### config.mk
export PLATFORM = asap7
export DESIGN_NAME = mem_responder
export DESIGN_NICKNAME = d
export VERILOG_FILES = /design/src/rtl/cpu_types_pkg.sv /design/src/rtl/access_watchdog.sv /design/src/rtl/mem_responder.sv
export SDC_FILE = /design/constraint.sdc
export NUM_CORES = 1
export LEC_CHECK = 0
export ABC_CLOCK_PERIOD_IN_PS = 260
export BUFFER_PORTS_ARGS = -buffer_cell BUFx2_ASAP7_75t_R
export CAP_MARGIN = 20
export CORE_ASPECT_RATIO = 1.1
export CORE_UTILIZATION = 45
export CORNER = TC
export CTS_BUF_LIST = BUFx4_ASAP7_75t_R BUFx8_ASAP7_75t_R BUFx16f_ASAP7_75t_R
export CTS_CLUSTER_DIAMETER = 30
export DETAILED_ROUTE_END_ITERATION = 10
export PLACE_DENSITY = 0.77
export SLEW_MARGIN = 10
export SYNTH_ARGS = -nofsm -noshare
export SYNTH_HDL_FRONTEND = slang
export SYNTH_SLANG_ARGS = --single-unit
### constraint.sdc
# times in ps, capacitances in fF
create_clock -name CLK -period 260 [get_ports CLK]
set_clock_uncertainty 20 [all_clocks]
set_input_delay 0 -clock CLK [delete_from_list [all_inputs] [get_ports CLK]]
set_output_delay 0 -clock CLK [all_outputs]
set_load 5 [all_outputs]
### src/rtl/cpu_types_pkg.sv
// cpu_types_pkg: shared word, RAM handshake and responder FSM types
package cpu_types_pkg;
  typedef logic [31:0] word_t;
  typedef enum logic [1:0] {FREE = 2'd0, BUSY = 2'd1, ACCESS = 2'd2, ERROR = 2'd3} ramstate_t;
  typedef enum logic [2:0] {IDLE, DACC, IACC, DRESP, IRESP} resp_state_t;
endpackage

### src/rtl/access_watchdog.sv
// access_watchdog: saturating wait counter flagging an over-long RAM access
module access_watchdog #(
  parameter int TIMEOUT = 255,
  localparam int TO_W = $clog2(TIMEOUT + 1)
) (
  input  logic clk,
  input  logic rst,
  input  logic inc,
  input  logic clr,
  output logic expired
);
  logic [TO_W-1:0] cnt_q, cnt_d;
  logic            at_max;
  always_comb begin
    at_max  = cnt_q == TO_W'(TIMEOUT);
    cnt_d   = clr ? '0 : (inc && !at_max) ? cnt_q + 1'b1 : cnt_q;
    expired = at_max;
  end
  always_ff @(posedge clk) begin
    if (rst) cnt_q <= '0;
    else     cnt_q <= cnt_d;
  end
endmodule

### src/rtl/mem_responder.sv
// mem_responder: serves datapath fetches and data accesses over one shared RAM port
module mem_responder
  import cpu_types_pkg::*;
#(
  parameter int TIMEOUT = 255
) (
  input  logic        CLK,
  input  logic        RST,
  input  logic        imemREN,
  input  logic [31:0] imemaddr,
  output logic        ihit,
  output logic [31:0] imemload,
  input  logic        dmemREN,
  input  logic        dmemWEN,
  input  logic [31:0] dmemaddr,
  input  logic [31:0] dmemstore,
  output logic        dhit,
  output logic [31:0] dmemload,
  input  logic        halt,
  output logic        ramREN,
  output logic        ramWEN,
  output logic [31:0] ramaddr,
  output logic [31:0] ramstore,
  input  logic [31:0] ramload,
  input  logic [1:0]  ramstate,
  output logic        err
);
  resp_state_t state_q, state_d;
  word_t       addr_q, addr_d, store_q, store_d, iload_q, iload_d, dload_q, dload_d;
  logic        wr_q, wr_d, err_q, err_d;
  logic        in_acc, inc, clr, expired;
  ramstate_t   rs;
  assign rs = ramstate_t'(ramstate);
  access_watchdog #(.TIMEOUT(TIMEOUT)) u_wd (
    .clk(CLK), .rst(RST), .inc(inc), .clr(clr), .expired(expired)
  );
  always_ff @(posedge CLK) begin
    if (RST) begin
      state_q <= IDLE;
      addr_q  <= '0;
      store_q <= '0;
      wr_q    <= 1'b0;
      iload_q <= '0;
      dload_q <= '0;
      err_q   <= 1'b0;
    end else begin
      state_q <= state_d;
      addr_q  <= addr_d;
      store_q <= store_d;
      wr_q    <= wr_d;
      iload_q <= iload_d;
      dload_q <= dload_d;
      err_q   <= err_d;
    end
  end
  // Data has priority; a halted datapath is never offered another fetch.
  always_comb begin
    state_d = state_q;
    addr_d  = addr_q;
    store_d = store_q;
    wr_d    = wr_q;
    iload_d = iload_q;
    dload_d = dload_q;
    in_acc  = state_q == DACC || state_q == IACC;
    inc     = in_acc && (rs == FREE || rs == BUSY);
    clr     = state_q == DRESP || state_q == IRESP;
    err_d   = err_q || expired || (in_acc && rs == ERROR);
    case (state_q)
      IDLE:
        if (dmemREN || dmemWEN) begin
          state_d = DACC;
          addr_d  = dmemaddr;
          store_d = dmemstore;
          wr_d    = dmemWEN;
        end else if (imemREN && !halt) begin
          state_d = IACC;
          addr_d  = imemaddr;
        end
      DACC:
        if (rs == ACCESS) begin
          state_d = DRESP;
          dload_d = wr_q ? dload_q : ramload;
        end
      IACC:
        if (rs == ACCESS) begin
          state_d = IRESP;
          iload_d = ramload;
        end
      default: state_d = IDLE;
    endcase
  end
  always_comb begin
    ramREN   = (state_q == DACC && !wr_q) || state_q == IACC;
    ramWEN   = state_q == DACC && wr_q;
    ramaddr  = addr_q;
    ramstore = store_q;
    ihit     = state_q == IRESP;
    dhit     = state_q == DRESP;
    imemload = iload_q;
    dmemload = dload_q;
    err      = err_q;
  end
endmodule

### asap7_excerpts/config.mk
# From asap7/config.mk (excerpt)
# The design's config.mk overrides what is set with ?=.
export DONT_USE_CELLS          = *x1p*_ASAP7* *xp*_ASAP7*
export DONT_USE_CELLS          += SDF* ICG*
export IO_PLACER_H             ?= M4
export IO_PLACER_V             ?= M5
export PLACE_DENSITY ?= 0.60
export MIN_ROUTING_LAYER       ?= M2
export MIN_CLK_ROUTING_LAYER   ?= M4
export MAX_ROUTING_LAYER       ?= M7
### asap7_excerpts/tech.lef
# From asap7/lef/asap7_tech_1x_201209.lef (excerpt)
LAYER M1
  TYPE ROUTING ;
  DIRECTION VERTICAL ;
  PITCH 0.036 ;
  WIDTH 0.018 ;
END M1
LAYER M2
  TYPE ROUTING ;
  DIRECTION HORIZONTAL ;
  WIDTH 0.018 ;
  PITCH 0.045 0.036 ;
END M2
LAYER M3
  TYPE ROUTING ;
  DIRECTION VERTICAL ;
  PITCH 0.036 ;
  WIDTH 0.018 ;
END M3
LAYER M4
  TYPE ROUTING ;
  DIRECTION HORIZONTAL ;
  PITCH 0.048 ;
  WIDTH 0.024 ;
END M4
LAYER M5
  TYPE ROUTING ;
  DIRECTION VERTICAL ;
  PITCH 0.048 ;
  WIDTH 0.024 ;
END M5
LAYER M6
  TYPE ROUTING ;
  DIRECTION HORIZONTAL ;
  PITCH 0.064 ;
  WIDTH 0.032 ;
END M6
LAYER M7
  TYPE ROUTING ;
  DIRECTION VERTICAL ;
  PITCH 0.064 ;
  WIDTH 0.032 ;
  TYPE ROUTING ;
  DIRECTION VERTICAL ;
END M7
# From asap7/lef/asap7sc7p5t_28_R_1x_220121a.lef (excerpt)
SITE asap7sc7p5t
  CLASS CORE ;
  SIZE 0.054 BY 0.270 ;
END asap7sc7p5t
### asap7_excerpts/setRC.tcl
# From asap7/setRC.tcl (excerpt)
# Resistance in kohm and capacitance in fF, per um of wire. Final timing uses extracted values instead.
set_layer_rc -layer M2 -resistance 4.62311E-02 -capacitance 1.84542E-01
set_layer_rc -layer M3 -resistance 3.63251E-02 -capacitance 1.53955E-01
set_layer_rc -layer M4 -resistance 2.03083E-02 -capacitance 1.89434E-01
set_layer_rc -layer M5 -resistance 1.93005E-02 -capacitance 1.71593E-01
set_layer_rc -layer M6 -resistance 1.18619E-02 -capacitance 1.76146E-01
set_layer_rc -layer M7 -resistance 1.25311E-02 -capacitance 1.47030E-01
set_wire_rc -signal -resistance 3.23151E-02 -capacitance 1.73323E-01
set_wire_rc -clock -resistance 5.13971E-02 -capacitance 1.44549E-01
### asap7_excerpts/cells.lib
/* Excerpt of the cell library that the flow read, with its values unchanged. It holds, for a
   selection of cell families, the type with the most total area after synthesis of run 1. Some
   cells of the worst setup path after layout of run 1 are included. Some of that path's arcs have
   their delay table, with only the index points near the path's slews and loads. Where several
   tables fit an arc's edges, the slowest sets its delay; tables that set no delay on this path are
   left out. All files have the units and conditions of the first. Other cells, attributes and
   tables are omitted. */
/* asap7/lib/NLDM/asap7sc7p5t_INVBUF_RVT_TT_nldm_220122.lib.gz */
library (asap7sc7p5t_INVBUF_RVT_TT_nldm_211120) {
  delay_model : table_lookup;
  capacitive_load_unit (1,ff);
  leakage_power_unit : "1pW";
  time_unit : "1ps";
  voltage_unit : "1V";
  input_threshold_pct_fall : 50;
  input_threshold_pct_rise : 50;
  nom_temperature : 25;
  nom_voltage : 0.7;
  output_threshold_pct_fall : 50;
  output_threshold_pct_rise : 50;
  slew_lower_threshold_pct_fall : 10;
  slew_lower_threshold_pct_rise : 10;
  slew_upper_threshold_pct_fall : 90;
  slew_upper_threshold_pct_rise : 90;
  operating_conditions (PVT_0P7V_25C) {
    process : 1;
    temperature : 25;
    voltage : 0.7;
  }
  lu_table_template (delay_template_7x7_x1) {
    variable_1 : input_net_transition;
    variable_2 : total_output_net_capacitance;
  }
  cell (BUFx12f_ASAP7_75t_R) {
    area : 0.26244;
    pin (Y) {
      direction : output;
      function : "A";
      timing () {
        related_pin : "A";
        timing_sense : positive_unate;
        timing_type : combinational;
        cell_fall (delay_template_7x7_x1) {
          index_1 ("10, 20, 40");
          index_2 ("5.76, 11.52, 23.04");
          values ( \
            "18.1214, 20.4883, 24.4453", \
            "21.6225, 23.9807, 27.9103", \
            "27.5888, 30.0249, 34.0631" \
          );
        }
      }
    }
    pin (A) {
      direction : input;
      capacitance : 2.34288;
    }
  }
  cell (INVx1_ASAP7_75t_R) {
    area : 0.04374;
    leakage_power () {
      value : 51.1588;
    }
    pin (Y) {
      direction : output;
      function : "!A";
    }
    pin (A) {
      direction : input;
      capacitance : 0.619928;
    }
  }
}
/* asap7/lib/NLDM/asap7sc7p5t_OA_RVT_TT_nldm_211120.lib.gz */
library (asap7sc7p5t_OA_RVT_TT_nldm_211120) {
  lu_table_template (delay_template_7x7_x1) {
    variable_1 : input_net_transition;
    variable_2 : total_output_net_capacitance;
  }
  cell (OA211x2_ASAP7_75t_R) {
    area : 0.11664;
    leakage_power () {
      value : 158.446;
    }
    pin (Y) {
      direction : output;
      function : "(A1 * B * C) + (A2 * B * C)";
      timing () {
        related_pin : "C";
        timing_sense : positive_unate;
        timing_type : combinational;
        when : "(A1 * !A2 * B)";
        cell_rise (delay_template_7x7_x1) {
          index_1 ("10, 20");
          index_2 ("1.44, 2.88, 5.76");
          values ( \
            "28.2983, 32.4518, 39.37", \
            "30.1584, 34.3029, 41.2192" \
          );
        }
      }
    }
    pin (A1) {
      direction : input;
      capacitance : 0.488092;
    }
    pin (A2) {
      direction : input;
      capacitance : 0.516908;
    }
    pin (B) {
      direction : input;
      capacitance : 0.393812;
    }
    pin (C) {
      direction : input;
      capacitance : 0.404454;
    }
  }
}
/* asap7/lib/NLDM/asap7sc7p5t_SEQ_RVT_TT_nldm_220123.lib */
library (asap7sc7p5t_SEQ_RVT_TT_nldm_220123) {
  lu_table_template (delay_template_7x7) {
    variable_1 : input_net_transition;
    variable_2 : total_output_net_capacitance;
  }
  cell (DFFHQNx1_ASAP7_75t_R) {
    area : 0.2916;
    leakage_power () {
      value : 229.737;
    }
    pin (QN) {
      direction : output;
      function : "IQN";
      timing () {
        related_pin : "CLK";
        timing_sense : non_unate;
        timing_type : rising_edge;
        cell_rise (delay_template_7x7) {
          index_1 ("10, 20");
          index_2 ("0.72, 1.44");
          values ( \
            "48.6113, 53.4897", \
            "51.8696, 56.7494" \
          );
        }
      }
    }
    pin (CLK) {
      direction : input;
      capacitance : 0.474736;
    }
    pin (D) {
      direction : input;
      capacitance : 0.558822;
    }
    ff (IQN,IQNN) {
      clocked_on : "CLK";
      next_state : "!D";
    }
  }
}
/* asap7/lib/NLDM/asap7sc7p5t_SIMPLE_RVT_TT_nldm_211120.lib.gz */
library (asap7sc7p5t_SIMPLE_RVT_TT_nldm_211120) {
  lu_table_template (delay_template_7x7_x1) {
    variable_1 : input_net_transition;
    variable_2 : total_output_net_capacitance;
  }
  cell (NAND2x1_ASAP7_75t_R) {
    area : 0.08748;
    leakage_power () {
      value : 91.2355;
    }
    pin (Y) {
      direction : output;
      function : "(!A) + (!B)";
    }
    pin (A) {
      direction : input;
      capacitance : 0.990183;
    }
    pin (B) {
      direction : input;
      capacitance : 0.990331;
    }
  }
  cell (NAND2x2_ASAP7_75t_R) {
    area : 0.1458;
    pin (Y) {
      direction : output;
      function : "(!A) + (!B)";
      timing () {
        related_pin : "B";
        timing_sense : negative_unate;
        timing_type : combinational;
        cell_fall (delay_template_7x7_x1) {
          index_1 ("5, 10");
          index_2 ("1.44, 2.88");
          values ( \
            "6.6907, 8.81824", \
            "8.28015, 10.4692" \
          );
        }
      }
    }
    pin (A) {
      direction : input;
      capacitance : 1.92205;
    }
    pin (B) {
      direction : input;
      capacitance : 2.03952;
    }
  }
  cell (OR5x2_ASAP7_75t_R) {
    area : 0.13122;
    pin (Y) {
      direction : output;
      function : "(A) + (B) + (C) + (D) + (E)";
      timing () {
        related_pin : "C";
        timing_sense : positive_unate;
        timing_type : combinational;
        cell_fall (delay_template_7x7_x1) {
          index_1 ("5, 10, 20");
          index_2 ("2.88, 5.76, 11.52, 23.04");
          values ( \
            "58.4518, 66.5932, 79.506, 101.259", \
            "59.6057, 67.7234, 80.67, 102.407", \
            "61.6536, 69.7851, 82.7386, 104.453" \
          );
        }
      }
    }
    pin (A) {
      direction : input;
      capacitance : 0.517105;
    }
    pin (B) {
      direction : input;
      capacitance : 0.469478;
    }
    pin (C) {
      direction : input;
      capacitance : 0.467634;
    }
    pin (D) {
      direction : input;
      capacitance : 0.469152;
    }
    pin (E) {
      direction : input;
      capacitance : 0.506193;
    }
  }
}
### Word level (Yosys, flattened, before mapping)

Cells that the tools add are included.

* add/sub/neg operators: 1
* equality and inequality tests: 11
* muxes and demuxes: 7
* bitwise logic cells: 1
* reduce and logical (&&, ||, !) cells: 25

Operators by type and width (number)
* $mux W32: 2
* $mux W3: 4
* $pmux W3 S3: 1
* $add A8 B1 Y8 const B: 1
* $eq A8 B8 Y1 const B: 1
* $logic_or A1 B1 Y1: 7
* $eq A3 B2 Y1 const B: 2
* $logic_and A1 B1 Y1: 6
* $reduce_and A2 Y1: 3
* $reduce_and A3 Y1: 2
* $eq A2 B2 Y1 const B: 2
* $ne A2 B1 Y1 const B: 2
* $eq A3 B1 Y1 const B: 1
* $eq A3 B3 Y1 const B: 1
* $logic_not A1 Y1: 3
* $logic_not A3 Y1: 1
* $ne A3 B3 Y1 const B: 1
* $eq A2 B1 Y1 const B: 1
* $logic_not A2 Y1: 1
* $reduce_bool A2 Y1: 1
* $reduce_or A2 Y1: 1
* $not A1 Y1: 1

* flip-flop bits (word level): 141
* input bits: 136
* output and inout bits: 133
* word-level logic and storage cells: 53

### Longest topological paths before layout

Gate-level depths: netlist of run 1.

* depth in word-level cells: 5
* mapped depth: 7
* gate-level depth less buffers: 4

### Cells and area by module

A second synthesis of run 1 with hierarchy kept.

* cell total of the unflattened synthesis: 721
* area, all modules: 93.706 µm²

By module, submodules not included
* mem_responder: times used 1, cells each 677, area an instance 87.509 µm², sequential area each 38.783 µm²
* access_watchdog: times used 1, cells each 44, area an instance 6.196 µm², sequential area each 2.333 µm²

### Least setup slack after synthesis of run 1

OpenSTA, ideal clock, no wires.

* path type: flip-flop to flip-flop
* start: register state_q[1]
* end: register dload_q[10], in the netlist dmemload[10]
* library setup time: 20.1 ps
* data arrival time: 230.7 ps
* data required time: 219.9 ps
* path slack: -10.8 ps
* stages on the path, launching flop included: 7
* path buffers: 2
* clock period less this slack: 270.8 ps
* cell sequence: DFFHQNx1 NAND2x1 OR5x1 BUFx3 BUFx4f NAND2x1 OA211x2

* longest elaborated chain between the ends: 2

RTL lines
* from (decl): RTL line mem_responder.sv:28 `resp_state_t state_q, state_d;`
* from (signal assigned): RTL line mem_responder.sv:47 `state_q <= state_d;`
* $eq A3 B1 Y1: RTL line mem_responder.sv:68 `case (state_q)`
* $reduce_and A3 Y1 (no source line)
* to (signal assigned): RTL line mem_responder.sv:52 `dload_q <= dload_d;`
* to (decl): RTL line mem_responder.sv:29 `word_t addr_q, addr_d, store_q, store_d, iload_q, iload_d, dload_q, dload_d;`

No other way between the ends.
A chain may end at the register's enable or synchronous reset.

### Worst setup path after layout of run 1

* start: register state_q[2]
* end: register dload_q[2], in the netlist dmemload[2]

The elaborated chain is that of the path after synthesis.

### Cells and area after synthesis of run 1, for the excerpt's cell types

Cells by type
* DFFHQNx1: number 141, area 41.116 µm²
* NAND2x1: number 134, area 11.722 µm²
* OA211x2: number 99, area 11.547 µm²
* INVx1: number 139, area 6.080 µm²
* BUFx12f: number 2, area 0.525 µm²
* types not in the excerpt (25): number 210, area 22.278 µm²
* all cells: number 725, area 93.268 µm²

### Slew, load and delay along the final worst setup path of run 1

Extracted parasitics: loads include the wires, and delays are computed at the effective capacitance, not at the whole load.

* path type: flip-flop to flip-flop
* clock arrival at the launching flip-flop: 105.4 ps

Arc by arc
* DFFHQNx1: arc CLK -> QN, transitions rise -> rise, wire delay to the input 0.0 ps, slew at the input 16.0 ps, load 1.39 fF, cell delay 55.1 ps, arrival at the output 160.4 ps
* BUFx3: arc A -> Y, transitions rise -> rise, wire delay to the input 0.1 ps, slew at the input 24.1 ps, load 2.98 fF, cell delay 23.9 ps, arrival at the output 184.4 ps
* BUFx6f: arc A -> Y, transitions rise -> rise, wire delay to the input 0.3 ps, slew at the input 13.5 ps, load 2.58 fF, cell delay 17.2 ps, arrival at the output 201.9 ps
* NAND2x2: arc B -> Y, transitions rise -> fall, wire delay to the input 0.5 ps, slew at the input 8.4 ps, load 1.34 fF, cell delay 7.6 ps, arrival at the output 210.0 ps
* OR5x2: arc C -> Y, transitions fall -> fall, wire delay to the input 0.1 ps, slew at the input 9.3 ps, load 6.21 fF, cell delay 68.5 ps, arrival at the output 278.5 ps
* BUFx6f: arc A -> Y, transitions fall -> fall, wire delay to the input 0.3 ps, slew at the input 38.3 ps, load 15.69 fF, cell delay 33.6 ps, arrival at the output 312.5 ps
* BUFx12f: arc A -> Y, transitions fall -> fall, wire delay to the input 4.1 ps, slew at the input 28.2 ps, load 12.38 fF, cell delay 26.1 ps, arrival at the output 342.6 ps
* NAND2x2: arc B -> Y, transitions fall -> rise, wire delay to the input 2.0 ps, slew at the input 15.1 ps, load 0.61 fF, cell delay 10.0 ps, arrival at the output 354.6 ps
* OA211x2: arc C -> Y, transitions rise -> rise, wire delay to the input 0.1 ps, slew at the input 16.8 ps, load 0.83 fF, cell delay 27.8 ps, arrival at the output 382.5 ps

* data arrival time: 382.5 ps
* data required time: 330.2 ps
* path slack: -52.3 ps

==> results of run 1 <==
==> state kept, by name (all words and copies together) (netlist names) <==
| register | flops |
|---|---|
| err | 1 |
| ramaddr | 32 |
| imemload | 32 |
| dmemload | 32 |
| ramstore | 32 |
| state_q | 3 |
| u_wd.cnt_q | 8 |
| wr_q | 1 |
==> logic make-up after synthesis <==
logic type / Yosys count / share of synthesized area [%]
xor+xnor: 1 / 0.172
flops: 141 / 44.1
simple gates: 204 / 20.2
compound gates: 179 / 23.3
buf+inv: 200 / 12.2
==> area by class of cell <==
class	instances	area share [%]
Clock buffer	21	3.77
Clock inverter	11	1.54
Inverter	140	3.57
Multi-Input combinational cell	384	25.0
Sequential cell	141	23.8
Tap cell	110	1.86
Timing Repair Buffer	863	40.5
==> per-layer routing <==
layer  part of all wire [%]  track usage, %  wire, µm  vias up
M5                      6.7            4.50       276        2
M4                       13            6.19       539      246
M7                    0.097               0         4        -
M6                        0               0         0        2
M3                       54            26.9      2210     1138
M2                       26            24.0      1080     5804
M1                        -               -         -     4048
==> path summary, 6_finish.rpt <==
path / startpoint / to / slack (ps) / cells after the start
worst max-delay path: state_q[2]$_SDFFE_PP0P_ / dmemload[2]$_SDFFE_PP0P_ / -52 / 8
worst min-delay path: imemaddr[30] / ramaddr[30]$_SDFFE_PP0P_ / -77 / 4
worst max register to register: state_q[2]$_SDFFE_PP0P_ / dmemload[2]$_SDFFE_PP0P_ / -52 / 8
worst min register to register: u_wd.cnt_q[7]$_SDFFE_PP0P_ / u_wd.cnt_q[7]$_SDFFE_PP0P_ / 39 / 1
==> worst max-delay path, cell delays in order (launching register included) <==
cell,delay (ps)
DFFHQNx1,55
BUFx3,24
BUFx6f,17
NAND2x2,8
OR5x2,68
BUFx6f,34
BUFx12f,26
NAND2x2,10
OA211x2,28
==> power breakdown <==
part / internal [mW] / leakage [nW] / total, mW / switching (mW)
registers: 0.787 / 31.5 / 0.844 / 0.0572
clock network: 0.576 / 12.3 / 0.950 / 0.374
logic: 0.496 / 130 / 1.01 / 0.517
==> layout by cell type, fill, tap and decap left out, types with 2 or more instances in the layout <==
master / Yosys / layout
AOI21x1: 3 / 3
OA211x2: 99 / 99
OR5x2: 0 / 2
AOI211x1: 34 / 34
OR4x1: 3 / 3
AND4x1: 35 / 35
NOR2x1: 6 / 6
AO21x1: 37 / 37
OR3x1: 5 / 5
AND2x2: 2 / 2
BUFx2: 40 / 775
NAND2x2: 0 / 34
BUFx6f: 2 / 34
INVx6: 0 / 2
BUFx12f: 2 / 21
DFFHQNx1: 141 / 141
INVx1: 139 / 137
INVx2: 1 / 3
OAI21x1: 4 / 4
BUFx3: 11 / 31
AND3x1: 8 / 7
NAND2x1: 134 / 100
INVx8: 0 / 2
CKINVDCx6p67: 0 / 4
BUFx16f: 0 / 20
OR2x2: 2 / 2
BUFx4f: 5 / 2
==> what timing repair did <==
action                                  in CTS  in global routing
hold buffers                               230                281
resized for setup                           83                 76
setup buffers                               12                 11
hold endpoints to repair                   141                141
pin swaps                                   24                 41
endpoints found under the setup margin      86                142
gates cloned                                16                 11
==> summary.md, run 1 <==
| Metric | Value |
|---|---|
| Port Buf Inserts | between 200 and 300 |
| Final worst slack | -52.3 ps |
| Vias per cell | 6.73 |
| Share of cells above drive strength 1 | between 60% and 70% |
| Fin. max-slew vios | 0 |
| Minimum clock period | roughly 310 ps |
| Worst Tran Pin Value | between 200 and 250 ps |
| Post-synthesis cell area | between 90 and 100 µm² |
| List of most frequent post-synthesis cells | DFFHQNx1 (141), INVx1 (139), NAND2x1 (134) |
| Core area | just over 200 µm² |
| Vias | approximately 11000 |
| Post-synthesis register bit count | between 100 and 150 |
| Mean area per synthesized cell | about 0.13 µm² |
| Final setup viols | roughly 150 |
| Clock root buffer | BUFx4 |
| Clk Latency, worst-skew pair | about 110 ps |
| Num CTS Buffers | 17 |
| Synthesized net count | between 800 and 900 |
| Clk sink count | 141 |
| Cells after Synth | about 730 |
| Failing checks | negative hold slack, negative setup slack |
| Post-Route Setup TNS | -3250 ps |
| Tot Pwr | 2.81 mW |
| RSZ-0062 raised after global routing | yes |
| Fin util | around 85% |
| Clock-pin slew on the worst setup and hold paths | around 16 ps |
| Die area | about 270 µm² |
| Outcome | complete, but fails checks |
| Peak supply drop | 0.00761 V |
| Post-synth cell types | 30 |
| Asr flop ratio synth | 0% |
| Max cap viols | 0 |
| Gp weighted congestion | between 0.5 and 0.6 |
| FMAX | around 3200 MHz |
| Leakage | around 170 nW |
| Startpoint Class | flop |
| Area share of the largest cell type after synthesis | 44.1% |
| Sequential share of the synthesized area | between 40% and 50% |
| Sequential Area | around 41 µm² |
| Routed Antenna Nets | 0 |
| # diodes | 0 |
| Hold Vio Cnt, Final | 67 |
| First DRT Iteration DRCs | 209 |
| FP Rows | 55 |
| Crit Path Class | flop to flop |
| Placement Cell Area | about 110 µm² |
| GRT Total Usage | around 13% |
| H-tree depth | 4 |
| Worst path required time | between 300 and 400 ps |
| Largest net degree at the start of global routing | 39 |
| Synth-to-Final Area Change | 85.2% |
| Final Cell Area | about 170 µm² |
| Yosys top cell by area | DFFHQNx1 |
| Critical Path AT | around 380 ps |
| Dpl cells | about 1100 |
| Slew HR | between 30% and 40% |
| Area taken by multi-input logic gates | between 40 and 50 µm² |
| Most frequent cell after synthesis | DFFHQNx1 |
| Post-Layout Cell Count | between 1500 and 2000 |
| Remaining Overflow, GRT | 0 |
| Hold Path Class | input port to flop |
| Post-DP HPWL | about 1600 µm |
| Die H | about 17 µm |
| Pwr dens | between 15000 and 20000 mW/mm² |
| Initial Utilization | 46.0% |
| Synth warn | 1 |
| Crit share post-route | 120% |
| Top Ports | around 270 |
| DP Worst Slack | -19.0 ps |
| Synth area leaders | DFFHQNx1 (44%), NAND2x1 (13%), OA211x2 (12%), INVx1 (6.5%), AOI211x1 (6.4%) |
| Routed WL | ~4100 µm |
| Vias in the first global route | ~8700 |
| Critical path capture point type | flop |
| Clock Path Buffers | 2 |
| Final nets | approximately 1700 |
| Die X | 15.7 µm |
| Top FF cell, synth | DFFHQNx1 |
| Critical-path maximum fanout | 6 |
| DRC | 0 |
| First-pass DRT Iterations | 6 |
| Filler Cell Count | just over 600 |
| CTS tree | done |
| Hold Worst Slack | -76.5 ps |
| Global-route wire length before repair | approximately 4300 µm |
| Per-cell routed wire length | approximately 2.5 µm |
(Power assumes the default switching activity.)
==> run 2, diff against run 1 <==
--- a/config.mk
+++ b/config.mk
@@ -5,6 +5,7 @@
 export SDC_FILE = /design/constraint.sdc
 export NUM_CORES = 1
 export LEC_CHECK = 0
+export ABC_AREA = 1
 export ABC_CLOCK_PERIOD_IN_PS = 260
 export BUFFER_PORTS_ARGS = -buffer_cell BUFx2_ASAP7_75t_R
 export CAP_MARGIN = 20
@@ -14,7 +15,8 @@
 export CTS_BUF_LIST = BUFx4_ASAP7_75t_R BUFx8_ASAP7_75t_R BUFx16f_ASAP7_75t_R
 export CTS_CLUSTER_DIAMETER = 30
 export DETAILED_ROUTE_END_ITERATION = 10
-export PLACE_DENSITY = 0.77
+export PLACE_DENSITY = 0.75
+export REMOVE_ABC_BUFFERS = 1
 export SLEW_MARGIN = 10
 export SYNTH_ARGS = -nofsm -noshare
 export SYNTH_HDL_FRONTEND = slang
==> run 2 against run 1 <==
The flow still finishes with violations (negative hold slack, negative setup slack). Combinational power barely moved. Synthesized cell count rose by 16%. Critical path type is now flop to output port. Wire length fell by 7.0%. Sequential power fell by 5.0%. Final cell count rose by 10%. Global-route usage fell by 1.8 points. Fmax rose by 4.7%. Utilization fell by 3.7 points. Die area rose by 11%.
==> summary.md, run 2 <==
| Metric | Value |
|---|---|
| Post-synth cell types | 28 (was 30) |
| Critical Path AT | 278 ps (was 383 ps) |
| Cells after Synth | 843 (was 725) |
| FMAX | 3350 MHz (was 3200 MHz) |
| Startpoint Class | flop (unchanged) |
| Worst Hold Path EP | ramaddr[8]$_SDFFE_PP0P_ (was ramaddr[30]$_SDFFE_PP0P_) |
| First-pass DRT Iterations | 4 (was 6) |
| Top FF cell, synth | DFFHQNx1 (unchanged) |
| Die X | 16.6 µm (was 15.7 µm) |
| Asr flop ratio synth | 0% (unchanged) |
| Final setup viols | 110 (was 145) |
| Hold Vio Cnt, Final | 110 (was 67) |
| Hold Worst Slack | -65.3 ps (was -76.5 ps) |
| Critical R2R Launch | state_q[1]$_SDFFE_PP0P_ (was state_q[2]$_SDFFE_PP0P_) |
| Post-Route Setup TNS | -2392 ps (was -3250 ps) |
| Clock Path Buffers | 2 (unchanged) |
| Clock power share | 32.3% (was 33.8%) |
| Synth warn | 1 (unchanged) |
| Area share of the largest cell type after synthesis | 39.2% (was 44.1%) |
| Largest net degree at the start of global routing | 65 (was 39) |
| Hold path startpoint | dmemaddr[8] (was imemaddr[30]) |
| RR Endpoint | ramstore[28]$_SDFFE_PP0P_ (was dmemload[2]$_SDFFE_PP0P_) |
| Post-synthesis cell area | 105 µm² (was 93.3 µm²) |
| Max cap viols | 0 (unchanged) |
| DRC | 0 (unchanged) |
| Leakage | 178 nW (was 174 nW) |
| Worst Tran Pin Value | 157 ps (was 216 ps) |
| Commonest non-fill, non-tap cell in the layout | BUFx2 (unchanged) |
| FP Rows | 58 (was 55) |
| Hold Crit Depth | 5 (was 4) |
| Die area | 298 µm² (was 269 µm²) |
| Critical-path maximum fanout | 2 (was 6) |
| List of most frequent post-synthesis cells | INVx1 (205), DFFHQNx1 (141), OA21x2 (97) (was DFFHQNx1 (141), INVx1 (139), NAND2x1 (134)) |
| Fin. max-slew vios | 0 (unchanged) |
| Peak supply drop | 0.00718 V (was 0.00761 V) |
| Synth-to-Final Area Change | 76.7% (was 85.2%) |
| Fin util | 81.4% (was 85.2%) |
| Crit share post-route | 115% (was 120%) |
| Clk sink count | 141 (unchanged) |
| Gp weighted congestion | 0.555 (was 0.563) |
| FF-to-FF path depth | 9 (was 8) |
| Final nets | 1852 (was 1683) |
| H-tree depth | 4 (unchanged) |
| Vias | 11286 (was 11240) |
| Core area | 227 µm² (was 203 µm²) |
| Final Cell Area | 185 µm² (was 173 µm²) |
| Seq pwr share | 29.9% (was 30.1%) |
| Mean area per synthesized cell | 0.124 µm² (was 0.129 µm²) |
| Post-synthesis register bit count | 141 (unchanged) |
| Clk Latency, worst-skew pair | 105 ps (was 107 ps) |
| Synth area leaders | DFFHQNx1 (39%), OA21x2 (9.4%), INVx1 (8.6%), AOI21x1 (8.1%), OAI21x1 (8.0%) (was DFFHQNx1 (44%), NAND2x1 (13%), OA211x2 (12%), INVx1 (6.5%), AOI211x1 (6.4%)) |
| Switching pwr | 0.909 mW (was 0.948 mW) |
| Tot Pwr | 2.68 mW (was 2.81 mW) |
| Sequential share of the synthesized area | 39.2% (was 44.1%) |
| Port Buf Inserts | 268 (unchanged) |
| Outcome | complete, but fails checks (unchanged) |
| Most frequent cell after synthesis | INVx1 (was DFFHQNx1) |
| Die H | 18.0 µm (was 17.1 µm) |
| Routed WL | 3830 µm (was 4120 µm) |
| Share of cells above drive strength 1 | 64.1% (was 66.9%) |
| First DRT Iteration DRCs | 222 (was 209) |
| Initial Utilization | 46.1% (was 46.0%) |
| # diodes | 0 (unchanged) |
| Placement Cell Area | 127 µm² (was 115 µm²) |
| Gate power share | 37.8% (was 36.1%) |
| Slew HR | 51.1% (was 32.5%) |
| Yosys top cell by area | DFFHQNx1 (unchanged) |
| Critical path capture point type | output port (was flop) |
| Sw Ratio | 33.9% (was 33.8%) |
| Minimum clock period | 298 ps (was 312 ps) |
| Clock-pin slew on the worst setup and hold paths | 15 ps (was 16 ps) |
| Post-DP HPWL | 1750 µm (was 1620 µm) |
| Crit Path Class | flop to output port (was flop to flop) |
| Clock root buffer | BUFx4 (unchanged) |
| Remaining Overflow, GRT | 0 (unchanged) |
| Failing checks | negative hold slack, negative setup slack (unchanged) |
| Worst path required time | 240 ps (was 330 ps) |
| CTS tree | done (unchanged) |
| CP startpoint | state_q[1]$_SDFFE_PP0P_ (was state_q[2]$_SDFFE_PP0P_) |
| Routed Antenna Nets | 0 (unchanged) |
| Per-cell routed wire length | 2.08 µm (was 2.47 µm) |
| Vias in the first global route | 9067 (was 8687) |
| Cell internal pwr | 1.77 mW (was 1.86 mW) |
| Global-route wire length before repair | 4250 µm (was 4320 µm) |
| Most frequent cells in the layout | BUFx2 (823), INVx1 (202), DFFHQNx1 (141), OA21x2 (97), AOI21x1 (73) (was BUFx2 (775), DFFHQNx1 (141), INVx1 (137), NAND2x1 (100), OA211x2 (99)) |
| Vias per cell | 6.12 (was 6.73) |
| RSZ-0062 raised after global routing | yes (unchanged) |
| Final worst slack | -38.2 ps (was -52.3 ps) |
| Top Ports | 269 (unchanged) |
| R2R Setup Slk | -37 ps (was -52 ps) |
| Num CTS Buffers | 17 (unchanged) |
| GRT Total Usage | 10.8% (was 12.6%) |
| Hold Path Class | input port to flop (unchanged) |
| Pwr dens | 14500 mW/mm² (was 16300 mW/mm²) |
run 2: changes by cell type after synthesis, sizes merged, moves of 4 or more:
| cell | delta |
|---|---|
| NOR2 | +41 |
| OR3 | -5 |
| OA211 | -99 |
| NAND2 | -84 |
| AO21 | -33 |
| OAI21 | +68 |
| OA21 | +96 |
| AND3 | -7 |
| AND4 | -35 |
| AOI21 | +70 |
| OR4 | +29 |
| NAND3 | +4 |
| INV | +71 |
run 2: cell families after synthesis:
| logic type | synth area share [%] |
|---|---|
| buffers and inverters | 14.6 |
| AND/OR/NAND/NOR | 14.3 |
| AO/OA/AOI/OAI | 31.4 |
| flip-flops | 39.2 |
| XOR/XNOR | 0.459 |
run 2: worst max path at each step:
stage / endpoint / slack [ps] / depth (start not counted)
finish: ramREN / -38 / 6
global route: ramREN / -48 / 6
CTS: ramREN / -39 / 7
detailed placement: wr_q$_SDFFE_PP0P_ / 0.6 / 7
global placement: wr_q$_SDFFE_PP0P_ / 3 / 7
floorplan: dmemload[0]$_SDFFE_PP0P_ / -175 / 5
run 2: layer usage:
| metal | GRT usage (%) | wire (µm) | share of wire (%) | up-vias |
|---|---|---|---|---|
| M7 | 0 | 0 | 0 | - |
| M6 | 0 | 0 | 0 | 0 |
| M5 | 3.53 | 290 | 7.6 | 2 |
| M4 | 5.22 | 409 | 11 | 281 |
| M3 | 23.6 | 2030 | 53 | 813 |
| M2 | 20.4 | 1100 | 29 | 5794 |
| M1 | - | - | - | 4396 |
run 2: power by group through the flow:
stage | clock network [mW] | registers, mW | logic, mW
5_1_grt | 0.889 | 0.804 | 1.05
3_3_place_gp | 0 | 0.816 | 0.672
4_1_cts | 0.865 | 0.798 | 0.778
3_5_place_dp | 0 | 0.817 | 0.675
6_report | 0.865 | 0.802 | 1.01
2_1_floorplan | 0 | 0.818 | 0.459
run 2: timing repair:
action,CTS,global route
setup buffers,12,24
cloned,2,15
hold endpoints to repair,141,141
resized for setup,33,85
pin swaps,19,50
setup endpoints to repair,5,131
hold buffers,251,309
run 2: metrics by stage:
stage	cells	setup WS [ps]	hold WS, ps
after floorplan	781	-175	-25.3
after global placement	1204	2.78	5.64
after detailed placement	1204	0.561	6.03
after CTS	1501	-39.2	-88.4
after global routing	1845	-48.4	-66.7
final	1845	-38.2	-65.3
run 2: critical path, stage by stage (launching register included):
cell	delay, ps
DFFHQNx1	65
NAND3x2	31
INVx2	15
NAND2x2	15
BUFx6f	19
NAND2x2	8
BUFx6f	19
run 2: layout make-up:
cell class                 instances  area, µm²
clock buffer                      22       6.40
clock inverter                    10       1.06
fill                             840       42.2
inverter                         211       9.48
multi-input combinational        430       50.6
sequential                       141       41.1
tap                              116       3.38
timing repair buffer             915       73.2
